The PDK used here is ASAP7 with modified .lib files: the timing, capacitance and power values were changed, while the .lef, .gds and wire RC files are unchanged. All results below are for the modified .lib, and differ from what the original PDK gives.

<file path="config.mk">
export PLATFORM = asap7
export DESIGN_NAME = updown_counter
export DESIGN_NICKNAME = d
export VERILOG_FILES = /design/src/rtl/updown_counter.sv
export SDC_FILE = /design/constraint.sdc
export NUM_CORES = 1
export LEC_CHECK = 0
export ABC_CLOCK_PERIOD_IN_PS = 2390
export BUFFER_PORTS_ARGS = -buffer_cell BUFx2_ASAP7_75t_R
export CORE_MARGIN = 1
export CORE_UTILIZATION = 40
export CORNER = WC
export CTS_BUF_LIST = BUFx16f_ASAP7_75t_R
export DETAILED_ROUTE_END_ITERATION = 8
export HOLD_SLACK_MARGIN = 8.0
export PLACE_DENSITY_LB_ADDON = 0.3
export SYNTH_ARGS = -nofsm -noshare
export SYNTH_HDL_FRONTEND = slang
export SYNTH_SLANG_ARGS = --single-unit
export WC_NLDM_LIB_FILES = /design/modified/asap7sc7p5t_AO_RVT_SS_nldm_211120.lib /design/modified/asap7sc7p5t_INVBUF_RVT_SS_nldm_220122.lib /design/modified/asap7sc7p5t_OA_RVT_SS_nldm_211120.lib /design/modified/asap7sc7p5t_SIMPLE_RVT_SS_nldm_211120.lib /design/modified/asap7sc7p5t_SEQ_RVT_SS_nldm_220123.lib
</file>
<file path="constraint.sdc">
# times in ps, capacitances in fF
create_clock -name clk100_i -period 2390 [get_ports clk100_i]
set_input_delay 119.5 -clock clk100_i [delete_from_list [all_inputs] [get_ports clk100_i]]
set_output_delay 119.5 -clock clk100_i [all_outputs]
set_load 3 [all_outputs]
</file>
<file path="src/rtl/updown_counter.sv">
// Debounced up/down counter with load, wrap/saturate modes
// and a 7-segment readout of every nibble.
module updown_counter #(
  parameter int DATA_WIDTH = 8,
  parameter int DEB_CYCLES = 500000
) (
  input  logic                        clk100_i,
  input  logic                        rst_i,
  input  logic [9:0]                  sw_i,
  input  logic [1:0]                  key_i,
  output logic [DATA_WIDTH-1:0]       count_o,
  output logic [9:0]                  ledr_o,
  output logic [7*(DATA_WIDTH/4)-1:0] hex_o
);

  localparam int CW = $clog2(DEB_CYCLES + 1);
  localparam int ND = DATA_WIDTH / 4;

  typedef enum logic [1:0] {
    STABLE_HI,
    CHK_LO,
    STABLE_LO,
    CHK_HI
  } deb_e;

  logic [1:0] sync1_q;
  logic [1:0] sync2_q;
  logic [1:0] press;

  always_ff @(posedge clk100_i) begin
    if (rst_i) begin
      sync1_q <= 2'b11;
      sync2_q <= 2'b11;
    end else begin
      sync1_q <= key_i;
      sync2_q <= sync1_q;
    end
  end

  for (genvar g = 0; g < 2; g++) begin : g_deb
    deb_e          state_q, state_d;
    logic [CW-1:0] cnt_q, cnt_d;
    logic          press_q, press_d;

    always_comb begin
      state_d = state_q;
      cnt_d   = '0;
      press_d = 1'b0;
      unique case (state_q)
        STABLE_HI: begin
          if (!sync2_q[g]) state_d = CHK_LO;
        end
        CHK_LO: begin
          if (sync2_q[g]) begin
            state_d = STABLE_HI;
          end else if (cnt_q == CW'(DEB_CYCLES - 1)) begin
            state_d = STABLE_LO;
            press_d = 1'b1;
          end else begin
            cnt_d = cnt_q + CW'(1);
          end
        end
        STABLE_LO: begin
          if (sync2_q[g]) state_d = CHK_HI;
        end
        CHK_HI: begin
          if (!sync2_q[g]) begin
            state_d = STABLE_LO;
          end else if (cnt_q == CW'(DEB_CYCLES - 1)) begin
            state_d = STABLE_HI;
          end else begin
            cnt_d = cnt_q + CW'(1);
          end
        end
        default: state_d = STABLE_HI;
      endcase
    end

    always_ff @(posedge clk100_i) begin
      if (rst_i) begin
        state_q <= STABLE_HI;
        cnt_q   <= '0;
        press_q <= 1'b0;
      end else begin
        state_q <= state_d;
        cnt_q   <= cnt_d;
        press_q <= press_d;
      end
    end

    assign press[g] = press_q;
  end

  logic                  step, load;
  logic                  dir, sat;
  logic [DATA_WIDTH-1:0] load_val;
  logic [DATA_WIDTH-1:0] count_q, count_d;
  logic                  wrap_q, wrap_d;
  logic                  at_limit;

  assign step = press[0];
  assign load = press[1];
  assign dir  = sw_i[9];
  assign sat  = sw_i[8];

  if (DATA_WIDTH >= 8) begin : g_ld_ext
    assign load_val = DATA_WIDTH'(sw_i[7:0]);
  end else begin : g_ld_trunc
    assign load_val = sw_i[DATA_WIDTH-1:0];
  end

  always_comb begin
    count_d = count_q;
    wrap_d  = wrap_q;
    if (load) begin
      count_d = load_val;
      wrap_d  = 1'b0;
    end else if (step) begin
      if (dir) begin
        if (count_q != '0) begin
          count_d = count_q - DATA_WIDTH'(1);
        end else if (!sat) begin
          count_d = '1;
          wrap_d  = 1'b1;
        end
      end else begin
        if (count_q != '1) begin
          count_d = count_q + DATA_WIDTH'(1);
        end else if (!sat) begin
          count_d = '0;
          wrap_d  = 1'b1;
        end
      end
    end
  end

  always_ff @(posedge clk100_i) begin
    if (rst_i) begin
      count_q <= '0;
      wrap_q  <= 1'b0;
    end else begin
      count_q <= count_d;
      wrap_q  <= wrap_d;
    end
  end

  assign at_limit = sat & (dir ? (count_q == '0) : (count_q == '1));
  assign count_o  = count_q;
  assign ledr_o   = {6'b0, at_limit, wrap_q, sat, dir};

  // Active-low segments, bit order gfedcba
  function automatic logic [6:0] seg7(input logic [3:0] n);
    logic [6:0] s;
    s = 7'b1111111;
    unique case (n)
      4'h0: s = 7'b1000000;
      4'h1: s = 7'b1111001;
      4'h2: s = 7'b0100100;
      4'h3: s = 7'b0110000;
      4'h4: s = 7'b0011001;
      4'h5: s = 7'b0010010;
      4'h6: s = 7'b0000010;
      4'h7: s = 7'b1111000;
      4'h8: s = 7'b0000000;
      4'h9: s = 7'b0010000;
      4'hA: s = 7'b0001000;
      4'hB: s = 7'b0000011;
      4'hC: s = 7'b1000110;
      4'hD: s = 7'b0100001;
      4'hE: s = 7'b0000110;
      4'hF: s = 7'b0001110;
      default: s = 7'b1111111;
    endcase
    return s;
  endfunction

  for (genvar k = 0; k < ND; k++) begin : g_hex
    assign hex_o[7*k +: 7] = seg7(count_q[4*k +: 4]);
  end

endmodule

</file>
<file path="asap7_excerpts/config.mk">
# From asap7/config.mk (excerpt)
# The design's config.mk overrides what is set with ?=.
export DONT_USE_CELLS          = *x1p*_ASAP7* *xp*_ASAP7*
export DONT_USE_CELLS          += SDF* ICG*
export IO_PLACER_H             ?= M4
export IO_PLACER_V             ?= M5
export MIN_ROUTING_LAYER       ?= M2
export MIN_CLK_ROUTING_LAYER   ?= M4
export MAX_ROUTING_LAYER       ?= M7
</file>
<file path="asap7_excerpts/tech.lef">
# From asap7/lef/asap7_tech_1x_201209.lef (excerpt)
LAYER M1
  TYPE ROUTING ;
  DIRECTION VERTICAL ;
  PITCH 0.036 ;
  WIDTH 0.018 ;
END M1
LAYER M2
  TYPE ROUTING ;
  DIRECTION HORIZONTAL ;
  WIDTH 0.018 ;
  PITCH 0.045 0.036 ;
END M2
LAYER M3
  TYPE ROUTING ;
  DIRECTION VERTICAL ;
  PITCH 0.036 ;
  WIDTH 0.018 ;
END M3
LAYER M4
  TYPE ROUTING ;
  DIRECTION HORIZONTAL ;
  PITCH 0.048 ;
  WIDTH 0.024 ;
END M4
LAYER M5
  TYPE ROUTING ;
  DIRECTION VERTICAL ;
  PITCH 0.048 ;
  WIDTH 0.024 ;
END M5
LAYER M6
  TYPE ROUTING ;
  DIRECTION HORIZONTAL ;
  PITCH 0.064 ;
  WIDTH 0.032 ;
END M6
LAYER M7
  TYPE ROUTING ;
  DIRECTION VERTICAL ;
  PITCH 0.064 ;
  WIDTH 0.032 ;
  TYPE ROUTING ;
  DIRECTION VERTICAL ;
END M7
# From asap7/lef/asap7sc7p5t_28_R_1x_220121a.lef (excerpt)
SITE asap7sc7p5t
  CLASS CORE ;
  SIZE 0.054 BY 0.270 ;
END asap7sc7p5t
</file>
<file path="asap7_excerpts/setRC.tcl">
# From asap7/setRC.tcl (excerpt)
# Resistance in kohm and capacitance in fF, per um of wire. Final timing uses extracted values instead.
set_layer_rc -layer M2 -resistance 4.62311E-02 -capacitance 1.84542E-01
set_layer_rc -layer M3 -resistance 3.63251E-02 -capacitance 1.53955E-01
set_layer_rc -layer M4 -resistance 2.03083E-02 -capacitance 1.89434E-01
set_layer_rc -layer M5 -resistance 1.93005E-02 -capacitance 1.71593E-01
set_layer_rc -layer M6 -resistance 1.18619E-02 -capacitance 1.76146E-01
set_layer_rc -layer M7 -resistance 1.25311E-02 -capacitance 1.47030E-01
set_wire_rc -signal -resistance 3.23151E-02 -capacitance 1.73323E-01
set_wire_rc -clock -resistance 5.13971E-02 -capacitance 1.44549E-01
</file>
<file path="asap7_excerpts/modified/cells.lib">
/* modified .lib: these are not the original PDK's values */
/* Excerpt of the modified library that the flow read. Cells: for some kinds of gate, the type with
   the most instances after synthesis of run 1. It also covers part of the worst setup path after
   layout of run 1. Some of that path's arcs have their delay table, with only the index points near
   the path's slews and loads. Where several tables fit an arc's edges, the slowest sets its delay;
   tables that set no delay on this path are left out. The other tables are samples, cut to their
   first index points. Units and nominal conditions, the same in each file, are given once.
   Everything else is left out. */
/* /design/modified/asap7sc7p5t_AO_RVT_SS_nldm_211120.lib (modified) */
library (asap7sc7p5t_AO_RVT_SS_nldm_211120) {
  delay_model : table_lookup;
  capacitive_load_unit (1,ff);
  leakage_power_unit : "1pW";
  time_unit : "1ps";
  voltage_unit : "1V";
  nom_voltage : 0.63;
  lu_table_template (delay_template_7x7_x1) {
    variable_1 : input_net_transition;
    variable_2 : total_output_net_capacitance;
  }
  cell (AO21x1_ASAP7_75t_R) {
    area : 0.08748;
    leakage_power () {
      value : 718.006;
    }
    pin (Y) {
      direction : output;
      function : "(A1 * A2) + (B)";
      max_capacitance : 46.08;
      timing () {
        related_pin : "A1";
        timing_sense : positive_unate;
        timing_type : combinational;
        cell_rise (delay_template_7x7_x1) {
          index_1 ("40, 80, 160");
          index_2 ("0.72, 1.44");
          values ( \
            "51.131, 59.3796", \
            "61.2769, 69.6337", \
            "75.5319, 84.2785" \
          );
        }
      }
    }
    pin (A1) {
      direction : input;
      capacitance : 0.519651;
      rise_capacitance : 0.519651;
      fall_capacitance : 0.512131;
    }
    pin (A2) {
      direction : input;
      capacitance : 0.533535;
      rise_capacitance : 0.533294;
      fall_capacitance : 0.533535;
    }
    pin (B) {
      direction : input;
      capacitance : 0.534432;
      rise_capacitance : 0.530594;
      fall_capacitance : 0.534432;
    }
  }
}
/* /design/modified/asap7sc7p5t_INVBUF_RVT_SS_nldm_220122.lib (modified) */
library (asap7sc7p5t_INVBUF_RVT_SS_nldm_211120) {
  lu_table_template (delay_template_7x7_x1) {
    variable_1 : input_net_transition;
    variable_2 : total_output_net_capacitance;
  }
  cell (BUFx2_ASAP7_75t_R) {
    area : 0.0729;
    leakage_power () {
      value : 848.655;
    }
    pin (Y) {
      direction : output;
      function : "A";
      max_capacitance : 92.16;
      timing () {
        related_pin : "A";
        timing_sense : positive_unate;
        timing_type : combinational;
        cell_rise (delay_template_7x7_x1) {
          index_1 ("5, 10, 20");
          index_2 ("1.44, 2.88");
          values ( \
            "30.0207, 36.5369", \
            "32.3542, 38.8995", \
            "36.7733, 43.2596" \
          );
        }
      }
    }
    pin (A) {
      direction : input;
      capacitance : 0.511565;
      rise_capacitance : 0.511565;
      fall_capacitance : 0.511439;
    }
  }
  cell (INVx1_ASAP7_75t_R) {
    area : 0.04374;
    leakage_power () {
      value : 530.369;
    }
    pin (Y) {
      direction : output;
      function : "!A";
      max_capacitance : 46.08;
      timing () {
        related_pin : "A";
        timing_sense : negative_unate;
        timing_type : combinational;
        cell_rise (delay_template_7x7_x1) {
          index_1 ("80, 160");
          index_2 ("2.88, 5.76");
          values ( \
            "52.4202, 74.0654", \
            "70.6803, 101.032" \
          );
        }
      }
    }
    pin (A) {
      direction : input;
      capacitance : 0.659793;
      rise_capacitance : 0.659793;
      fall_capacitance : 0.659048;
    }
  }
}
/* /design/modified/asap7sc7p5t_OA_RVT_SS_nldm_211120.lib (modified) */
library (asap7sc7p5t_OA_RVT_SS_nldm_211120) {
  lu_table_template (delay_template_7x7_x1) {
    variable_1 : input_net_transition;
    variable_2 : total_output_net_capacitance;
  }
  cell (OAI21x1_ASAP7_75t_R) {
    area : 0.11664;
    leakage_power () {
      value : 1355.54;
    }
    pin (Y) {
      direction : output;
      function : "(!A1 * !A2) + (!B)";
      max_capacitance : 46.08;
      timing () {
        related_pin : "A1";
        timing_sense : negative_unate;
        timing_type : combinational;
        cell_rise (delay_template_7x7_x1) {
          index_1 ("5, 10");
          index_2 ("0.72, 1.44, 2.88");
          values ( \
            "14.961, 19.5904, 28.7071", \
            "16.3577, 20.9651, 30.1474" \
          );
        }
      }
    }
    pin (A1) {
      direction : input;
      capacitance : 1.25445;
      rise_capacitance : 1.25445;
      fall_capacitance : 1.24255;
    }
    pin (A2) {
      direction : input;
      capacitance : 1.06673;
      rise_capacitance : 1.06673;
      fall_capacitance : 1.06445;
    }
    pin (B) {
      direction : input;
      capacitance : 1.42442;
      rise_capacitance : 1.4233;
      fall_capacitance : 1.42442;
    }
  }
}
/* /design/modified/asap7sc7p5t_SIMPLE_RVT_SS_nldm_211120.lib (modified) */
library (asap7sc7p5t_SIMPLE_RVT_SS_nldm_211120) {
  lu_table_template (delay_template_7x7_x1) {
    variable_1 : input_net_transition;
    variable_2 : total_output_net_capacitance;
  }
  power_lut_template (power_template_7x7_x1) {
    variable_1 : input_transition_time;
    variable_2 : total_output_net_capacitance;
  }
  cell (AND3x1_ASAP7_75t_R) {
    area : 0.08748;
    leakage_power () {
      value : 844.368;
    }
    pin (Y) {
      direction : output;
      function : "(A * B * C)";
      max_capacitance : 46.08;
      internal_power () {
        related_pin : "C";
        rise_power (power_template_7x7_x1) {
          index_1 ("5, 10, 20");
          index_2 ("0.72, 1.44");
          values ( \
            "0.0589628, 0.0611539", \
            "0.0575557, 0.0596981", \
            "0.0555956, 0.0576023" \
          );
        }
      }
    }
    pin (A) {
      direction : input;
      capacitance : 0.641942;
      rise_capacitance : 0.640044;
      fall_capacitance : 0.641942;
    }
    pin (B) {
      direction : input;
      capacitance : 0.598026;
      rise_capacitance : 0.598026;
      fall_capacitance : 0.587321;
    }
    pin (C) {
      direction : input;
      capacitance : 0.597101;
      rise_capacitance : 0.597101;
      fall_capacitance : 0.584328;
    }
  }
  cell (AND4x1_ASAP7_75t_R) {
    area : 0.10206;
    pin (Y) {
      direction : output;
      function : "(A * B * C * D)";
      max_capacitance : 46.08;
      timing () {
        related_pin : "B";
        timing_sense : positive_unate;
        timing_type : combinational;
        cell_rise (delay_template_7x7_x1) {
          index_1 ("160, 320");
          index_2 ("0.72, 1.44");
          values ( \
            "107.399, 117.829", \
            "136.556, 147.772" \
          );
        }
      }
    }
    pin (A) {
      direction : input;
      capacitance : 0.647081;
      rise_capacitance : 0.646312;
      fall_capacitance : 0.647081;
    }
    pin (B) {
      direction : input;
      capacitance : 0.597801;
      rise_capacitance : 0.597801;
      fall_capacitance : 0.587494;
    }
    pin (C) {
      direction : input;
      capacitance : 0.593552;
      rise_capacitance : 0.593552;
      fall_capacitance : 0.581453;
    }
    pin (D) {
      direction : input;
      capacitance : 0.615983;
      rise_capacitance : 0.615983;
      fall_capacitance : 0.602318;
    }
  }
  cell (NAND2x1_ASAP7_75t_R) {
    area : 0.08748;
    leakage_power () {
      value : 397.761;
    }
    pin (Y) {
      direction : output;
      function : "(!A) + (!B)";
      max_capacitance : 46.08;
      timing () {
        related_pin : "A";
        timing_sense : negative_unate;
        timing_type : combinational;
        cell_rise (delay_template_7x7_x1) {
          index_1 ("5, 10");
          index_2 ("0.72, 1.44, 2.88");
          values ( \
            "15.2472, 20.0818, 29.5474", \
            "16.9219, 21.7981, 31.303" \
          );
        }
      }
      internal_power () {
        related_pin : "B";
        rise_power (power_template_7x7_x1) {
          index_1 ("5, 10, 20");
          index_2 ("0.72, 1.44, 2.88");
          values ( \
            "0.113029, 0.116564, 0.119136", \
            "0.108387, 0.112813, 0.115879", \
            "0.104782, 0.10717, 0.11164" \
          );
        }
      }
    }
    pin (A) {
      direction : input;
      capacitance : 1.17462;
      rise_capacitance : 1.17462;
      fall_capacitance : 1.13337;
    }
    pin (B) {
      direction : input;
      capacitance : 1.17404;
      rise_capacitance : 1.17393;
      fall_capacitance : 1.17404;
    }
  }
  cell (NOR2x1_ASAP7_75t_R) {
    area : 0.08748;
    leakage_power () {
      value : 784.467;
    }
    pin (Y) {
      direction : output;
      function : "(!A * !B)";
      max_capacitance : 46.08;
      timing () {
        related_pin : "A";
        timing_sense : negative_unate;
        timing_type : combinational;
        cell_rise (delay_template_7x7_x1) {
          index_1 ("5, 10, 20");
          index_2 ("0.72, 1.44");
          values ( \
            "20.2198, 26.9625", \
            "22.5864, 29.379", \
            "26.6832, 33.5266" \
          );
        }
      }
    }
    pin (A) {
      direction : input;
      capacitance : 1.10944;
      rise_capacitance : 1.07745;
      fall_capacitance : 1.10944;
    }
    pin (B) {
      direction : input;
      capacitance : 1.12767;
      rise_capacitance : 1.12767;
      fall_capacitance : 1.12564;
    }
  }
  cell (OR3x1_ASAP7_75t_R) {
    area : 0.08748;
    leakage_power () {
      value : 444.644;
    }
    pin (Y) {
      direction : output;
      function : "(A) + (B) + (C)";
      max_capacitance : 46.08;
    }
    pin (A) {
      direction : input;
      capacitance : 0.648031;
      rise_capacitance : 0.648031;
      fall_capacitance : 0.647158;
    }
    pin (B) {
      direction : input;
      capacitance : 0.602866;
      rise_capacitance : 0.595085;
      fall_capacitance : 0.602866;
    }
    pin (C) {
      direction : input;
      capacitance : 0.60348;
      rise_capacitance : 0.592938;
      fall_capacitance : 0.60348;
    }
  }
  cell (OR4x1_ASAP7_75t_R) {
    area : 0.10206;
    pin (Y) {
      direction : output;
      function : "(A) + (B) + (C) + (D)";
      max_capacitance : 46.08;
      timing () {
        related_pin : "C";
        timing_sense : positive_unate;
        timing_type : combinational;
        cell_rise (delay_template_7x7_x1) {
          index_1 ("40, 80");
          index_2 ("5.76, 11.52");
          values ( \
            "73.3576, 114.8", \
            "83.0817, 124.538" \
          );
        }
      }
    }
    pin (A) {
      direction : input;
      capacitance : 0.653706;
      rise_capacitance : 0.653706;
      fall_capacitance : 0.650381;
    }
    pin (B) {
      direction : input;
      capacitance : 0.601658;
      rise_capacitance : 0.594108;
      fall_capacitance : 0.601658;
    }
    pin (C) {
      direction : input;
      capacitance : 0.596907;
      rise_capacitance : 0.587577;
      fall_capacitance : 0.596907;
    }
    pin (D) {
      direction : input;
      capacitance : 0.619436;
      rise_capacitance : 0.608043;
      fall_capacitance : 0.619436;
    }
  }
  cell (TIELOx1_ASAP7_75t_R) {
    area : 0.04374;
    leakage_power () {
      value : 0.822282;
    }
    pin (L) {
      direction : output;
      function : "0";
    }
  }
  cell (XNOR2x2_ASAP7_75t_R) {
    area : 0.16038;
    leakage_power () {
      value : 2197.57;
    }
    pin (Y) {
      direction : output;
      function : "(A * B) + (!A * !B)";
      max_capacitance : 92.16;
      timing () {
        related_pin : "B";
        timing_sense : negative_unate;
        timing_type : combinational;
        when : "!A";
        cell_fall (delay_template_7x7_x1) {
          index_1 ("20, 40, 80");
          index_2 ("1.44, 2.88");
          values ( \
            "65.4633, 72.0129", \
            "71.7975, 78.3579", \
            "80.8388, 87.3613" \
          );
        }
      }
    }
    pin (A) {
      direction : input;
      capacitance : 0.911213;
      rise_capacitance : 0.910391;
      fall_capacitance : 0.911213;
    }
    pin (B) {
      direction : input;
      capacitance : 0.867379;
      rise_capacitance : 0.867379;
      fall_capacitance : 0.781384;
    }
  }
}
/* /design/modified/asap7sc7p5t_SEQ_RVT_SS_nldm_220123.lib (modified) */
library (asap7sc7p5t_SEQ_RVT_SS_nldm_220123) {
  lu_table_template (delay_template_7x7) {
    variable_1 : input_net_transition;
    variable_2 : total_output_net_capacitance;
  }
  power_lut_template (passive_power_template_7x1) {
    variable_1 : input_transition_time;
  }
  cell (DFFHQNx1_ASAP7_75t_R) {
    area : 0.2916;
    leakage_power () {
      value : 1637.08;
    }
    pin (QN) {
      direction : output;
      function : "IQN";
      max_capacitance : 46.08;
      timing () {
        related_pin : "CLK";
        timing_sense : non_unate;
        timing_type : rising_edge;
        cell_rise (delay_template_7x7) {
          index_1 ("5, 10, 20");
          index_2 ("5.76, 11.52, 23.04");
          values ( \
            "168.542, 226.68, 339.81", \
            "171.302, 229.445, 342.575", \
            "176.931, 235.062, 348.196" \
          );
        }
      }
    }
    pin (CLK) {
      direction : input;
      capacitance : 0.562764;
      rise_capacitance : 0.562674;
      fall_capacitance : 0.562764;
      internal_power () {
        when : "(!D * !QN)";
        fall_power (passive_power_template_7x1) {
          index_1 ("5, 10, 20");
          values ( \
            "0.302372, 0.300963, 0.298218" \
          );
        }
      }
    }
    pin (D) {
      direction : input;
      capacitance : 0.661155;
      rise_capacitance : 0.661155;
      fall_capacitance : 0.653508;
    }
    ff (IQN,IQNN) {
      clocked_on : "CLK";
      next_state : "!D";
    }
  }
}
</file>
The following results are with the modified .lib, not the original.
; ---- Use of the excerpt's cells after synthesis of run 1
[synth_cells_by_type]
columns = cell, n, total_area_um2
row1 = DFFHQNx1, 71, 20.704
row2 = INVx1, 45, 1.968
row3 = NAND2x1, 40, 3.499
row4 = AND3x1, 36, 3.149
row5 = OR3x1, 23, 2.012
row6 = BUFx2, 22, 1.604
row7 = AO21x1, 16, 1.400
row8 = OAI21x1, 13, 1.516
row9 = NOR2x1, 13, 1.137
row10 = AND4x1, 11, 1.123
row11 = XNOR2x2, 8, 1.283
row12 = OR4x1, 5, 0.510
row13 = TIELOx1, 1, 0.044
row14 = other types (23), 122, 13.909
row15 = all cells, 426, 53.859

; ---- Cell delays on the worst setup path of the routed design of run 1
; Loads are pin plus wire capacitance. Wire resistance can move a delay away from a plain table lookup.
[layout_launch]
path_type = register to register
launch_clock_arrival_ps = 82.4
[layout_path_arcs]
columns = cell, arc, edge_in_out, wire_delay_in_ps, in_slew_ps, fanout, load_cap_fF, arc_delay_ps, out_arrival_ps
row1 = DFFHQNx1, CLK -> QN, rise -> rise, 0.0, 19.6, 11, 9.20, 211.0, 293.5
row2 = OR4x1, D -> Y, rise -> rise, 0.7, 228.6, 4, 3.42, 89.1, 383.3
row3 = OR4x1, C -> Y, rise -> rise, 0.2, 64.6, 11, 10.22, 110.6, 494.1
row4 = AND4x1, B -> Y, rise -> rise, 1.5, 176.5, 1, 0.96, 113.8, 609.5
row5 = XNOR2x2, B -> Y, rise -> fall, 0.1, 45.1, 1, 0.46, 68.5, 678.0
row6 = AO22x1, B1 -> Y, fall -> fall, 0.0, 19.9, 9, 7.57, 123.2, 801.3
row7 = INVx1, A -> Y, fall -> rise, 1.0, 138.3, 6, 4.26, 79.0, 881.3
row8 = AO21x1, A1 -> Y, rise -> rise, 0.1, 102.3, 1, 0.58, 63.5, 945.0
row9 = AO21x1, A2 -> Y, rise -> rise, 0.0, 27.6, 1, 0.74, 49.4, 994.4
[layout_path_end]
t_arrival_ps = 994.5
t_required_ps = 2438.7
path_slack_ps = 1444.2

The following results are with the modified .lib, not the original.
==> summary.txt, run 1 <==
Run status
  • Run status: finished clean

Setup path
  • Setup CP Type: reg -> reg
  • Crit-path slowest cell: DFFHQNx1
  • Crit path max fanout: 11
  • Largest stage delay, worst path: 211 ps
  • CP arrival: around 990 ps
  • Worst r2r src: count_o[0]$_SDFFE_PP0P_
  • Worst setup EP type: flip-flop
  • Crit-path cells: OR4x1 -> OR4x1 -> AND4x1 -> XNOR2x2 -> AO22x1 -> INVx1 -> AO21x1 -> AO21x1
  • CP startpoint: count_o[0]$_SDFFE_PP0P_
  • Worst setup SP type: flip-flop
  • R2R setup slack: about 1400 ps
  • Required time worst endpoint: 2439 ps

Logic synthesis
  • Mean Syn Cell Area: approximately 0.13 µm²
  • Yosys top cell area share: between 30% and 40%
  • Synth cell types: 36
  • Synth area leader: DFFHQNx1
  • Synthesis Warnings: 1
  • Cells after Synth: around 430
  • Post-synthesis register bit count: just over 70
  • Register area share after synthesis: between 30% and 40%
  • Area contributors post-synth: DFFHQNx1 (38%), NAND2x1 (6.5%), AND3x1 (5.8%)
  • Netlist Area Pre-Place: roughly 54 µm²

STA
  • Count of final setup violators: 0
  • Max Fclk: between 1000 and 1500 MHz
  • Worst Skew: 5.842 ps
  • Final hold vios: 0
  • RSZ-0062 raised after global routing: no
  • Final-report max-slew violation count: 0
  • Setup TNS: 0 ps
  • Hold slack: 74.97 ps
  • Slew HR: 28.55%
  • Tcrit/Tclk final: about two fifths
  • Tightest Pin Transition: 228.7 ps
  • Final min period: 945.8 ps

Final layout
  • Nets: roughly 470
  • Finished Layout Cells: around 540
  • Commonest cells after routing, fill and taps aside: DFFHQNx1 (71), INVx1 (48), BUFx2 (42)
  • Core Util, Final: a little under half
  • Fillers: 651
  • Fraction of layout cells with a size suffix above 1: roughly 30%
  • Commonest non-fill, non-tap cell in the layout: DFFHQNx1
  • Antenna cell count: 0
  • Area Growth Syn to Fin: 11.91%

Die
  • Io pins: 46
  • Std-Cell Rows: 42
  • Core Area: between 100 and 150 µm²
  • Die area: ~190 µm²
  • Die Span Y: between 10 and 15 µm
  • Die X: between 10 and 15 µm
  • Initial Util: between 40% and 50%

Global route
  • Total grt overflow: 0
  • Number of global-route vias before repair: around 3,300
  • Tot GR Track Use: around 6.3%
  • Largest net degree at the start of global routing: 19
  • Global-route wire length before repair: roughly 1500 µm

Detailed routing
  • Vias/cell: around 6.5
  • Initial DRC count: 36
  • Final wirelength: between 800 and 900 µm
  • DRT antenna net count: 0
  • DR vias: between 3,000 and 4,000
  • Drc violations: 0
  • DR pass1 iterations: 2
  • Wire per inst: 1.659 µm

Job
  • Max-cap violations: 0

Clock tree
  • H-Tree Depth: 3
  • Post-CTS Setup Inserts: 0
  • Clk pin slew, worst setup/hold paths: 20 ps
  • CTS Root Cell: BUFx16f
  • Max Buffers Root-to-Sink: 2
  • Clock sinks: 71
  • Worst-Skew Late Latency: roughly 84 ps
  • CTS resizes: 0
  • Hold-fix buffers at CTS: 0
  • CTS Buf Count: 9
  • CTS tree: built

Power and ir drop
  • VDD IR max: 0.0003043 V
  • Pwr dens: 788.2 nW/µm²
  • Leak Pwr: roughly 0.43 µW

Place
  • Placed Cells: 526
  • Placer Congestion: 0.5386
  • HPWL after DPL: 667.8 µm
  • Port bufs: 39

Min path
  • Hold Crit Class: in -> reg
  • Worst hold start: key_i[1]
==> synthesized netlist by cell type (all sizes together) <==
cell and number:
AND3 36, BUF 31, AOI211 3, NOR3 4, OAI22 3, XNOR2 8, AO22 2, OA211 4
AO221 1, AO32 6, AND2 27, TIELO 1, INV 45, NAND2 40, OAI21 13, OA21 11
NAND3 5, OR4 5, OR5 5, AND4 11, NOR2 13, AO21 16, OR3 24, DFFHQN 71
AOI21 2, OA22 1, OR2 21, AND5 6, XOR2 7, AOI22 3, AO222 1
==> worst max-delay path, delay by kind of cell (launching register included) <==
kind / cells / cell delay [ps]
xor gates and xnor gates: 1 / 69
DFF: 1 / 211
buffers and inverters: 1 / 79
AOI/OAI and AO/OA: 3 / 236
and+or+nand+nor: 3 / 314
==> per-stage QoR <==
stage	area (µm²)	worst slack, ps	total power, µW
3_3_place_gp	56.93	1463	21.28
6_report	60.27	1444	47.51
5_1_grt	60.27	1413	49.11
2_1_floorplan	54.08	1560	20.99
4_1_cts	60.27	1450	48.11
3_5_place_dp	56.93	1448	21.28
==> power by group <==
group | internal, µW | switching [µW]
Combinational | 0.428 | 1.13
Sequential | 18.7 | 0.0704
Clock | 13.3 | 13.5
Total | 32.4 | 14.7
==> area by class of cell <==
class	instances	area, µm²	share of cell area (%)
clock inverter	7	0.4520	0.7499
sequential	71	20.70	34.35
tap	84	2.449	4.064
inverter	45	1.968	3.266
timing repair buffer	42	3.062	5.080
multi-input combinational	278	28.49	47.27
tie	6	0.2624	0.4354
clock buffer	9	2.887	4.790
==> path summary, 6_finish.rpt <==
| check | endpoint | cells past startpoint |
|---|---|---|
| worst max-delay path | hex_o[0]$_DFF_P_ | 8 |
| worst min-delay path | sync1_q[1]$_SDFF_PP1_ | 2 |
| worst max register to register | hex_o[0]$_DFF_P_ | 8 |
| worst min register to register | sync2_q[0]$_SDFF_PP1_ | 1 |
==> registers in the layout, summed over array words and instances, names as in the netlist <==
name           flops
hex_o             14
g_deb.state_q      4
sync1_q            2
wrap_q             1
g_deb.cnt_q       38
sync2_q            2
g_deb.press_q      2
count_o            8
==> metal layers <==
metal / global-route usage, % / part of all wire (%) / wire length [µm]
M7: 0 / 0 / 0
M6: 0 / 0 / 0
M5: 2.940 / 4.6 / 41
M4: 2.329 / 8.2 / 74
M3: 11.56 / 46 / 416
M2: 14.03 / 41 / 366
==> cells by family after synthesis <==
| group | share of synthesized area [%] |
|---|---|
| and+or+nand+nor | 34.38 |
| buffers and inverters | 8.581 |
| DFF | 38.44 |
| AOI/OAI and AO/OA | 14.05 |
| xor gates and xnor gates | 4.467 |
| other | 0.08121 |
No activity file was read; power rests on OpenSTA's default activity.
==> run 2, diff against run 1 <==
- ABC_CLOCK_PERIOD_IN_PS: 2390 -> 900
- clock period: 2390 -> 900 ps (I/O delays scaled with it)
The following results are with the modified .lib, not the original.
==> run 2 against run 1 <==
- wire length up 1.8%
- register-to-register slack worse by 1400 ps
- sequential power rose to 2.7 times the previous value
- combinational power up 150%
- critical path depth unchanged
- largest power group unchanged
- critical endpoint unchanged
- worst hold slack worse by 44 ps
- maximum frequency up 12%
==> summary.txt, run 2 (synthesized netlist as in run 1, its figures left out) <==
Final layout
  • Fraction of layout cells with a size suffix above 1: between 30 and 40%
  • Commonest non-fill, non-tap cell in the layout: DFFHQNx1
  • Commonest cells after routing, fill and taps aside: DFFHQNx1 (71), BUFx2 (57), INVx1 (47)
  • Max FFs per register: 38
  • Antenna cell count: 0
  • Area Growth Syn to Fin: 14.81%
  • Nets: ~480
  • Finished Layout Cells: 557
  • Fillers: 655
  • Largest register by flop count: g_deb.cnt_q

Setup path
  • Crit-path slowest cell: DFFHQNx1
  • CP startpoint: count_o[5]$_SDFFE_PP0P_
  • Required time worst endpoint: between 900 and 1000 ps
  • Crit path max fanout: 9
  • Worst setup SP type: flip-flop
  • Worst setup EP type: flip-flop
  • Cell family with most CP delay: simple AND/OR/NAND/NOR gates
  • CP most frequent cell: AO21x1
  • Crit-path cells: AND5x1 -> NAND3x1 -> AND4x1 -> XNOR2x2 -> AO22x1 -> INVx1 -> AO21x1 -> AO21x1
  • Worst path bufs/invs: 1
  • Setup CP Type: reg -> reg
  • Largest stage delay, worst path: approximately 140 ps
  • R2R setup slack: about 55 ps
  • CP arrival: approximately 890 ps
  • Worst r2r src: count_o[5]$_SDFFE_PP0P_

Die
  • Core Area: approximately 130 µm²
  • Initial Util: between 40% and 50%
  • Std-Cell Rows: between 40 and 50
  • Die Span Y: 13.60 µm
  • Io pins: 46
  • Die area: about 190 µm²
  • Die X: approximately 14 µm

STA
  • Setup TNS: 0 ps
  • Tightest Pin Transition: 198.5 ps
  • Worst Skew: between 9 and 10 ps
  • Slew HR: between 30% and 40%
  • Final min period: ~850 ps
  • Tcrit/Tclk final: 93.90%
  • Final hold vios: 0
  • Max Fclk: ~1200 MHz
  • RSZ-0062 raised after global routing: no
  • Count of final setup violators: 0
  • Final-report max-slew violation count: 0

Detailed routing
  • M3 wire length: between 400 and 500 µm
  • Initial DRC count: 22
  • DR pass1 iterations: 4
  • Wire per inst: 1.643 µm
  • WL M2: roughly 360 µm
  • DRT antenna net count: 0
  • M4 Wirelength: 82 µm
  • Drc violations: 0
  • Final wirelength: ~920 µm
  • DR vias: around 3,600
  • Vias/cell: approximately 6.4

Min path
  • Hold Crit Class: in -> reg
  • Worst hold start: key_i[0]

Place
  • Port bufs: 39
  • HPWL after DPL: 705.4 µm
  • Placed Cells: about 540
  • Placer Congestion: ~0.55

Global route
  • Largest net degree at the start of global routing: 19
  • Total grt overflow: 0
  • Global-route wire length before repair: 1528 µm
  • Tot GR Track Use: between 6 and 7%
  • Number of global-route vias before repair: ~3,500

Clock tree
  • CTS tree: built
  • Clk pin slew, worst setup/hold paths: roughly 20 ps
  • Worst-Skew Late Latency: 87 ps
  • CTS Buf Count: 9
  • CTS Root Cell: BUFx16f
  • Post-CTS Setup Inserts: 0
  • Max Buffers Root-to-Sink: 2
  • H-Tree Depth: 3
  • Clock sinks: a little over 70

Power and ir drop
  • VDD IR max: between 0.0009 and 0.001 V
  • Pwr dens: between 2000 and 2500 nW/µm²
  • Leak Pwr: approximately 0.45 µW

Run status
  • Run status: finished clean

Job
  • Max-cap violations: 0
[run 2: cell types whose count changed in the layout (fill, tap and decap cells not counted)]
cell | previous run | this run
INVx5 | 2 | 0
INVx3 | 0 | 1
INVx1 | 48 | 47
BUFx16f | 9 | 11
BUFx2 | 42 | 57
[run 2: worst reg2reg max path: cells and delay by family (launching register included)]
kind | cells | stage delay, ps
DFF | 1 | 145
buffers and inverters | 1 | 85
and+or+nand+nor | 3 | 269
AOI/OAI and AO/OA | 3 | 241
xor gates and xnor gates | 1 | 68
[run 2: where the power goes]
| part | switching, µW | total (µW) | internal [µW] |
|---|---|---|---|
| Combinational | 3.06 | 4.59 | 1.22 |
| Sequential | 0.174 | 49.9 | 49.6 |
| Clock | 35.7 | 77.7 | 41.9 |
[run 2: routing by layer]
metal	global-route usage [%]	share of wire, %	vias to the layer above
M1	-	-	1515
M2	13.69	39	1842
M3	12.92	48	167
M4	3.010	9.0	37
M5	2.251	3.9	0
M6	0	0	0
M7	0	0	-
[run 2: stage by stage]
| step | area (µm²) | utilization (%) | setup slack, ps | hold WS, ps | power [µW] |
|---|---|---|---|---|---|
| final | 61.83 | 47.19 | 54.93 | 30.98 | 132.1 |
| after CTS | 61.83 | 47.19 | 69.26 | 32.69 | 133.5 |
| after floorplan | 54.08 | - | 69.91 | 58.88 | 55.09 |
| after detailed placement | 57.88 | 44.17 | 70.90 | 91.90 | 55.92 |
| after global routing | 61.83 | 47.19 | 37.14 | 30.28 | 136.6 |
| after global placement | 57.88 | 44.17 | 81.09 | 91.64 | 55.93 |
[run 2: final cells by class]
type | count | area, µm² | share of cell area (%)
Tap cell | 84 | 2.449 | 3.961
Clock inverter | 5 | 0.2770 | 0.4480
Multi-Input combinational cell | 278 | 28.49 | 46.07
Clock buffer | 11 | 3.528 | 5.706
Sequential cell | 71 | 20.70 | 33.48
Inverter | 45 | 1.968 | 3.183
Tie cell | 6 | 0.2624 | 0.4244
Timing Repair Buffer | 57 | 4.155 | 6.720
[run 2: repair_timing]
item,4_1_cts,5_1_grt
hold buffers,2,0
hold endpoints to repair,2,0
resized for setup,0,0
[run 2: final timing paths]
path	end	depth (start not counted)
worst min-delay path	sync1_q[0]$_SDFF_PP1_	3
worst max register to register	hex_o[0]$_DFF_P_	8
worst max-delay path	hex_o[0]$_DFF_P_	8
worst min register to register	sync2_q[0]$_SDFF_PP1_	1
